**config.mk**
```make
export PLATFORM = ihp-sg13g2
export DESIGN_NAME = run_sequencer
export DESIGN_NICKNAME = d
export VERILOG_FILES = /design/src/rtl/run_seq_pkg.sv /design/src/rtl/run_sequencer_cycle_timer.sv /design/src/rtl/run_sequencer.sv
export SDC_FILE = /design/constraint.sdc
export NUM_CORES = 1
export LEC_CHECK = 0
export BUFFER_PORTS_ARGS = -buffer_cell sg13g2_buf_2
export CORE_MARGIN = 35
export CORE_UTILIZATION = 45
export CTS_CLUSTER_DIAMETER = 40
export CTS_CLUSTER_SIZE = 7
export DETAILED_ROUTE_END_ITERATION = 6
export PLACE_DENSITY = 0.65
export SLEW_MARGIN = 30
export SYNTH_ARGS = -nofsm -noshare
export SYNTH_HDL_FRONTEND = slang
export SYNTH_SLANG_ARGS = --single-unit
```
**constraint.sdc**
```tcl
create_clock -name CLK -period 1.6 [get_ports CLK]
set_input_delay 0.24 -clock CLK [delete_from_list [all_inputs] [get_ports CLK]]
set_output_delay 0.24 -clock CLK [all_outputs]
set_load 0.01 [all_outputs]
```
**src/rtl/run_seq_pkg.sv**
```systemverilog
`default_nettype none
// ---------------------------------------------------------------------------
// run_seq_pkg -- sequencer state encoding and index-width helper.  Rev 1.0
// ---------------------------------------------------------------------------
package run_seq_pkg;

  typedef enum logic [2:0] {
    ST_IDLE   = 3'd0,
    ST_SETTLE = 3'd1,
    ST_START  = 3'd2,
    ST_RUN    = 3'd3,
    ST_RECORD = 3'd4,
    ST_DONE   = 3'd5
  } run_state_t;

  // A single-program batch still needs a 1-bit program index.
  function automatic int idx_width(input int n);
    return (n > 1) ? $clog2(n) : 1;
  endfunction

endpackage
`default_nettype wire

```
**src/rtl/run_sequencer_cycle_timer.sv**
```systemverilog
`default_nettype none
// ---------------------------------------------------------------------------
// cycle_timer -- clearable, enable-gated saturating counter with limit flag.  Rev 1.0
// ---------------------------------------------------------------------------
module cycle_timer #(
  parameter int CNT_W      = 16,
  parameter int MAX_CYCLES = 1024
) (
  input  logic             clk_i,
  input  logic             rst_ni,
  input  logic             clr_i,
  input  logic             en_i,
  output logic [CNT_W-1:0] count_o,
  output logic             at_limit_o
);

  localparam logic [CNT_W-1:0] CNT_MAX = '1;
  localparam logic [CNT_W-1:0] LIMIT   = CNT_W'(MAX_CYCLES);

  logic [CNT_W-1:0] cnt_q, cnt_d;

  always_ff @(posedge clk_i or negedge rst_ni) begin
    if (!rst_ni) cnt_q <= '0;
    else         cnt_q <= cnt_d;
  end

  // Saturate at all-ones so settle delays longer than the run limit still count.
  always_comb begin
    cnt_d = cnt_q;
    if (clr_i)                        cnt_d = '0;
    else if (en_i && cnt_q != CNT_MAX) cnt_d = cnt_q + 1'b1;
  end

  assign count_o    = cnt_q;
  assign at_limit_o = (cnt_q >= LIMIT);

endmodule
`default_nettype wire

```
**src/rtl/run_sequencer.sv**
```systemverilog
`default_nettype none
// ---------------------------------------------------------------------------
// run_sequencer -- batch controller for the core start/halt handshake.  Rev 1.0
// ---------------------------------------------------------------------------
module run_sequencer
  import run_seq_pkg::*;
#(
  parameter int NUM_PROGS   = 4,
  parameter int START_DELAY = 10,
  parameter int START_WIDTH = 1,
  parameter int MAX_CYCLES  = 1024,
  parameter int CNT_W       = 16
) (
  input  logic                               CLK,
  input  logic                               RESET_N,
  input  logic                               go,
  input  logic                               halt,
  output logic                               start,
  output logic [idx_width(NUM_PROGS)-1:0]    prog_sel,
  output logic                               busy,
  output logic                               run_valid,
  output logic [CNT_W-1:0]                   run_cycles,
  output logic                               run_timeout,
  output logic                               batch_done,
  output logic [$clog2(NUM_PROGS+1)-1:0]     fail_count
);

  localparam int PW = idx_width(NUM_PROGS);
  localparam int FW = $clog2(NUM_PROGS + 1);
  localparam logic [PW-1:0]    PROG_LAST   = PW'(NUM_PROGS - 1);
  localparam logic [CNT_W-1:0] SETTLE_LAST = CNT_W'(START_DELAY - 1);
  localparam logic [CNT_W-1:0] START_LAST  = CNT_W'(START_WIDTH - 1);
  localparam logic [CNT_W-1:0] CNT_LIMIT   = CNT_W'(MAX_CYCLES);

  run_state_t       state_q, state_d;
  logic [PW-1:0]    prog_q, prog_d;
  logic [FW-1:0]    fail_q, fail_d;
  logic [CNT_W-1:0] cycles_q, cycles_d;
  logic             timeout_q, timeout_d;

  logic             tmr_clr, tmr_en, tmr_at_limit;
  logic [CNT_W-1:0] tmr_count;

  // One timer serves SETTLE, START and RUN; every phase change restarts it at 0.
  assign tmr_clr = (state_d != state_q);
  assign tmr_en  = (state_q == ST_SETTLE) || (state_q == ST_START) ||
                   ((state_q == ST_RUN) && !halt);

  cycle_timer #(
    .CNT_W      (CNT_W),
    .MAX_CYCLES (MAX_CYCLES)
  ) u_timer (
    .clk_i      (CLK),
    .rst_ni     (RESET_N),
    .clr_i      (tmr_clr),
    .en_i       (tmr_en),
    .count_o    (tmr_count),
    .at_limit_o (tmr_at_limit)
  );

  always_ff @(posedge CLK or negedge RESET_N) begin
    if (!RESET_N) state_q <= ST_IDLE;
    else          state_q <= state_d;
  end

  // Halt is checked before the limit so a halt on the limit cycle is not a timeout.
  always_comb begin
    state_d = state_q;
    unique case (state_q)
      ST_IDLE:   if (go) state_d = ST_SETTLE;
      ST_SETTLE: if (tmr_count == SETTLE_LAST) state_d = ST_START;
      ST_START:  if (tmr_count == START_LAST) state_d = ST_RUN;
      ST_RUN:    if (halt || tmr_at_limit) state_d = ST_RECORD;
      ST_RECORD: state_d = (prog_q == PROG_LAST) ? ST_DONE : ST_SETTLE;
      ST_DONE:   state_d = ST_IDLE;
      default:   state_d = ST_IDLE;
    endcase
  end

  always_comb begin
    start      = (state_q == ST_START);
    busy       = (state_q != ST_IDLE);
    run_valid  = (state_q == ST_RECORD);
    batch_done = (state_q == ST_DONE);
  end

  always_comb begin
    prog_d    = prog_q;
    fail_d    = fail_q;
    cycles_d  = cycles_q;
    timeout_d = timeout_q;
    unique case (state_q)
      ST_IDLE: begin
        if (go) begin
          prog_d = '0;
          fail_d = '0;
        end
      end
      ST_RUN: begin
        if (halt) begin
          cycles_d  = tmr_count;
          timeout_d = 1'b0;
        end else if (tmr_at_limit) begin
          cycles_d  = CNT_LIMIT;
          timeout_d = 1'b1;
        end
      end
      ST_RECORD: begin
        fail_d = fail_q + FW'(timeout_q);
        if (prog_q != PROG_LAST) prog_d = prog_q + 1'b1;
      end
      default: ;
    endcase
  end

  always_ff @(posedge CLK or negedge RESET_N) begin
    if (!RESET_N) begin
      prog_q    <= '0;
      fail_q    <= '0;
      cycles_q  <= '0;
      timeout_q <= 1'b0;
    end else begin
      prog_q    <= prog_d;
      fail_q    <= fail_d;
      cycles_q  <= cycles_d;
      timeout_q <= timeout_d;
    end
  end

  assign prog_sel    = prog_q;
  assign fail_count  = fail_q;
  assign run_cycles  = cycles_q;
  assign run_timeout = timeout_q;

endmodule
`default_nettype wire

```
==> metrics, run 1 <==
status=complete, no violations; worst vdd ir=3.28 mV; Tot GR Track Use=0.0377; TritonCTS clock tree=done; CTS root buf=buf_4; # fillers=461; syn_area_per_cell=16.9 sq um; Worst Max-Slew Pin Slew=0.364 ns; HP Class=in2async; Initial Util=0.474; num ports=30; Nets=280; drt wl/cell=25.4 microns; Yosys top cell area share=0.534; antenna-violating nets left=0; CP Capture Type=flip-flop; compound-cell area share of the yosys netlist=0.132; synthesized net count=227; vias per cell=6.16; Iter 0 DRT Violations=98; Mapped Cells=223; R2R cell count=6; Period minus WS final=1.44 ns; die extent in x=161 microns; unrepaired setup endpoints after global routing=no; register area share after synthesis=0.534; worst-skew pair later-pin latency=0.23 ns; share of post-route cells with drive strength above 1=0.153; setup violators final=0; portion of netlist area occupied by mux cells=0.0145; number of global-route vias before repair=1792; Final Max Slew Viols=0; Main synth FF type=dfrbpq_1; antenna cell count=0; Yosys reg bits=41; H-Tree Depth=3; Power Dens Cells=613 nW/um^2; combinational family with the most area after synthesis=simple AND/OR/NAND/NOR gates; Unique masters post-synth=29; Layout Utilization=0.541; Setup Crit Path Kind=reg2reg; Area contributors post-synth=dfrbpq_1, a22oi_1, nor3_1; Synth Warn #=1; Max FO, Critical Path=8; global route overflow=0; pins over their fanout limit=0; Num CTS Buffers=9; drt total wl=7130 microns; Worst R2R End=u_timer.count_o[7]; Area Overhead vs Synth=14.0%; clk_skew=0.00387 ns; Leak=246 nW; Hold-fix buffers, CTS=0; Fin Setup TNS=0 ns; first-pass GRT wire length=11200 microns; via count=1731; Sequential Area=2010 sq um; Synth area leader=dfrbpq_1; CP required=1.71 ns; Remaining DRCs=0; Fmax=694 MHz; most common cell after layout, fill and taps aside=dfrbpq_1; clock-pin slew on the worst setup and hold paths=0.04 ns; DIE HEIGHT=161 microns; number of max-cap violations=0; Worst EP arrival=1.55 ns; Buffers on Ports=29; TritonCTS Sinks=41; footprint of the multi-input gates=1500 sq um; die area=26100 sq um; drt pass-1 iters=4; Setup crit start kind=flip-flop; maximum buffer depth of the clock tree=2; DP HPWL=5660 microns; Rel. slew slack=0.855; Worst R2R Setup Slack=0.16 ns; most frequent cells in the layout=dfrbpq_1, inv_1, buf_2; simple-gate share of the synthesized area=0.220; tap cell count=0; final hold viol count=0; largest net degree at the start of global routing=9; XOR/XNOR Fraction of Synth Area=0.0309; final worst path period share=0.900; Critical Path Source=u_timer.count_o[8]; post-synthesis instance area=3760 sq um; FP Rows=23; initial antenna violation count=0; reg2reg start=u_timer.count_o[8]; core box area=7930 sq um; GPL Wtd Cong=0.480
==> kinds of logic (layout without fill, tap and decap cells) <==
kind of cell | after synthesis | count (layout)
AND/OR/NAND/NOR | 86 | 86
AO/OA/AOI/OAI | 48 | 48
flip-flops | 41 | 41
buffers and inverters | 37 | 95
XOR/XNOR | 8 | 8
multiplexers | 3 | 3
==> timing repair <==
action                                  CTS  global route
endpoints found under the setup margin    0             8
gates resized for setup                   0             0
setup buffers                             0             2
==> cell type report <==
| cell class | count | share of cell area |
|---|---|---|
| repair buffers | 53 | 0.110 |
| clock buffers | 9 | 0.0305 |
| inverters | 26 | 0.0334 |
| flip-flops and latches | 41 | 0.468 |
| multi-input cells | 145 | 0.349 |
| clock inverters | 7 | 0.00889 |
==> worst max-delay path, stage by stage (launching register included) <==
cell and delay [ns]:
dfrbpq_1 0.23, nor4_1 0.19, and2_1 0.15, nand4_1 0.19
a221oi_1 0.26, buf_1 0.22, nor3_1 0.08
==> registers in the layout, summed over array words and instances, names as in the netlist <==
signal	cells
state_q	3
prog_sel	2
fail_count	3
run_cycles	16
run_timeout	1
u_timer.count_o	16
==> layer usage <==
layer / wire, microns / track usage / share of wire / vias up
Metal5: 0 / 0 / 0 / -
Metal4: 42 / 0 / 0.0059 / 0
Metal3: 3360 / 0.0658 / 0.47 / 12
Metal2: 3730 / 0.0873 / 0.52 / 784
Metal1: - / - / - / 935
==> Yosys cell counts (2+ instances only) <==
library cell   n
and2_1         8
dfrbpq_1      41
nor2_1         9
a21o_1         3
buf_8          2
nor4_1         4
nand2_1       13
mux2_1         3
a22oi_1       19
nand3_1        7
a221oi_1       3
xor2_1         6
inv_1         25
nand4_1       10
or2_1          2
xnor2_1        2
a21oi_1        9
and4_1         2
buf_1          9
nor2b_1        2
and3_1         7
o21ai_1       14
nor3_1        17
==> worst max-delay path by stage <==
stage          slack, ns            endpoint  cells past startpoint
5_1_grt             0.05  u_timer.count_o[7]                      6
4_1_cts             0.08  u_timer.count_o[7]                      6
2_1_floorplan       0.30  u_timer.count_o[0]                      6
6_report            0.16  u_timer.count_o[7]                      6
3_3_place_gp        0.17  u_timer.count_o[7]                      6
3_5_place_dp        0.09  u_timer.count_o[7]                      6
==> stage by stage <==
stage / worst slack (ns) / std cells / hold WS [ns] / total power [W] / area, sq um
after floorplan: 0.301 / 223 / 0.288 / 0.00201 / 3760
after global placement: 0.172 / 263 / 0.283 / 0.00219 / 4100
after detailed placement: 0.0917 / 263 / 0.279 / 0.00219 / 4100
after CTS: 0.0812 / 279 / 0.210 / 0.00264 / 4270
after global routing: 0.0470 / 281 / 0.205 / 0.00276 / 4290
final: 0.160 / 281 / 0.219 / 0.00263 / 4290
==> report_power, final <==
group | total (W) | internal [W] | switching [W]
clock | 0.000453 | 0.000219 | 0.000233
sequential | 0.00163 | 0.00156 | 0.0000762
combinational | 0.000543 | 0.000218 | 0.000325
Power figures use the tool's default switching activity.
==> run 2, diff against run 1 <==
- ABC_AREA: default -> 1
==> metrics, run 2 <==
worst vdd ir=8.40 mV; TritonCTS clock tree=done; clk_skew=0.00517 ns; clock-pin slew on the worst setup and hold paths=0.05 ns; drt pass-1 iters=4; setup violators final=0; number of max-cap violations=0; drt total wl=7580 microns; most common cell in the netlist=nand2_1; Tot GR Track Use=0.0400; Iter 0 DRT Violations=149; wire length on Metal4=150 microns; DIE HEIGHT=162 microns; Fmax=638 MHz; Metal3 wire length=3560 microns; global route overflow=0; Synth Warn #=1; antenna-violating nets left=0; Leak=228 nW; CTS root buf=buf_4; Worst EP arrival=1.68 ns; Mapped Cells=253; die area=26200 sq um; Area Overhead vs Synth=21.6%; Unique masters post-synth=21; Area contributors post-synth=dfrbpq_1, nand2_1, o21ai_1; Yosys top cell area share=0.529; first-pass GRT wire length=11700 microns; Worst R2R Setup Slack=0.03 ns; DP HPWL=5990 microns; Setup Crit Path Kind=reg2reg; reg2reg start=u_timer.count_o[1]; number of global-route vias before repair=1947; maximum buffer depth of the clock tree=2; antenna cell count=0; most common cell after layout, fill and taps aside=nand2_1; final hold viol count=0; dpl ws=-0.0539 ns; unrepaired setup endpoints after global routing=yes; post-synthesis instance area=3800 sq um; initial antenna violation count=0; vias per cell=5.62; Final Max Slew Viols=0; WL Metal2=3870 microns; worst-skew pair later-pin latency=0.23 ns; share of post-route cells with drive strength above 1=0.203; syn_area_per_cell=15.0 sq um; TritonCTS Sinks=41; Num CTS Buffers=9; R2R cell count=12; via count=1910; Buffers on Ports=29; Main synth FF type=dfrbpq_1; Max FO, Critical Path=6; die extent in x=162 microns; num ports=30; pins over their fanout limit=0; Remaining DRCs=0; Min Hold Slack=0.222 ns; Setup crit start kind=flip-flop; tap cell count=0; post-route insts no fill=340; drt wl/cell=22.3 microns; DR top layer=Metal4; largest net degree at the start of global routing=9; Synth area leader=dfrbpq_1; Nets=339; Rel. slew slack=0.909; Worst R2R End=u_timer.count_o[2]; synthesized net count=257; Initial Util=0.476; H-Tree Depth=3; Power Dens Cells=600 nW/um^2; CP required=1.72 ns; Yosys reg bits=41; most frequent cells in the layout=nand2_1, inv_1, dfrbpq_1, buf_2, buf_1; final worst path period share=0.980; core box area=7970 sq um; HP Class=in2reg; crit path to=u_timer.count_o[2]; GPL Wtd Cong=0.472; Period minus WS final=1.57 ns; FP Rows=23; CP Capture Type=flip-flop; Placed Instances=319; status=complete, no violations; Worst Max-Slew Pin Slew=0.229 ns; Critical Path Source=u_timer.count_o[1]; most frequent cells after synthesis=nand2_1, dfrbpq_1, inv_1; worst setup margin=0.0328 ns; register area share after synthesis=0.529; Layout Utilization=0.579
[run 2: cell types whose count changed after synthesis, sizes merged, moves of 7 or more]
cell,delta
nand4,+7
inv,+9
nand3,+13
and3,-7
a22oi,-18
and2,-7
nor2,+13
nand2,+39
nor3,-10
o21ai,+9
[run 2: power by group]
part / internal [W] / switching (W) / total (W)
clock: 0.000220 / 0.000241 / 0.000461
sequential: 0.00154 / 0.0000429 / 0.00158
combinational: 0.000286 / 0.000438 / 0.000724
[run 2: layer usage]
| layer | vias up | global-route usage |
|---|---|---|
| Metal5 | - | 0 |
| Metal4 | 0 | 0 |
| Metal3 | 25 | 0.0672 |
| Metal2 | 850 | 0.0957 |
| Metal1 | 1035 | - |
[run 2: through the flow]
stage	instance area, sq um	total power (W)	setup TNS, ns
2_1_floorplan	3800	0.00202	0
3_3_place_gp	4350	0.00228	-0.108
3_5_place_dp	4350	0.00229	-0.484
4_1_cts	4520	0.00276	0
5_1_grt	4620	0.00291	-2.17
6_report	4620	0.00277	0
[run 2: cell families (layout without fill, tap and decap cells)]
group	count (synthesis)	count (layout)	synth area share
flip-flops	41	41	0.529
XOR/XNOR	8	8	0.0306
buffers and inverters	44	131	0.0764
AND/OR/NAND/NOR	128	128	0.287
AO/OA/AOI/OAI	32	32	0.0769
[run 2: how the worst min path moves through the flow]
stage,from,to,slack (ns),depth (start not counted)
after floorplan,u_timer.count_o[3],u_timer.count_o[3],0.27,2
after global placement,run_cycles[5],run_cycles[5],0.28,2
after detailed placement,run_cycles[7],run_cycles[7],0.28,2
after CTS,go,prog_sel[1],0.20,4
after global routing,go,prog_sel[1],0.20,4
final,go,prog_sel[1],0.22,4
[run 2: final cells by class]
| cell class | instances | area [sq um] |
|---|---|---|
| sequential | 41 | 2010 |
| clock inverter | 7 | 38.1 |
| fill | 460 | 3350 |
| multi-input combinational | 168 | 1530 |
| inverter | 35 | 194 |
| clock buffer | 9 | 131 |
| timing repair buffer | 80 | 708 |
[run 2: critical path, cell delays in order, from the launching register on]
cell and delay, ns:
dfrbpq_2 0.20, nand2_2 0.06, nor3_2 0.11, nand4_1 0.11, buf_2 0.11, nor3_2 0.09, nand4_1 0.19, nor3_2 0.13
nand3_1 0.14, buf_4 0.13, buf_8 0.09, nand4_1 0.04, nand2_1 0.06
[run 2: repair_timing]
item                       in CTS  in global routing
hold buffers                    0                  0
setup endpoints to repair      16                 16
gates resized for setup         1                 13
setup buffers                   0                  5
pin swaps                       0                  5
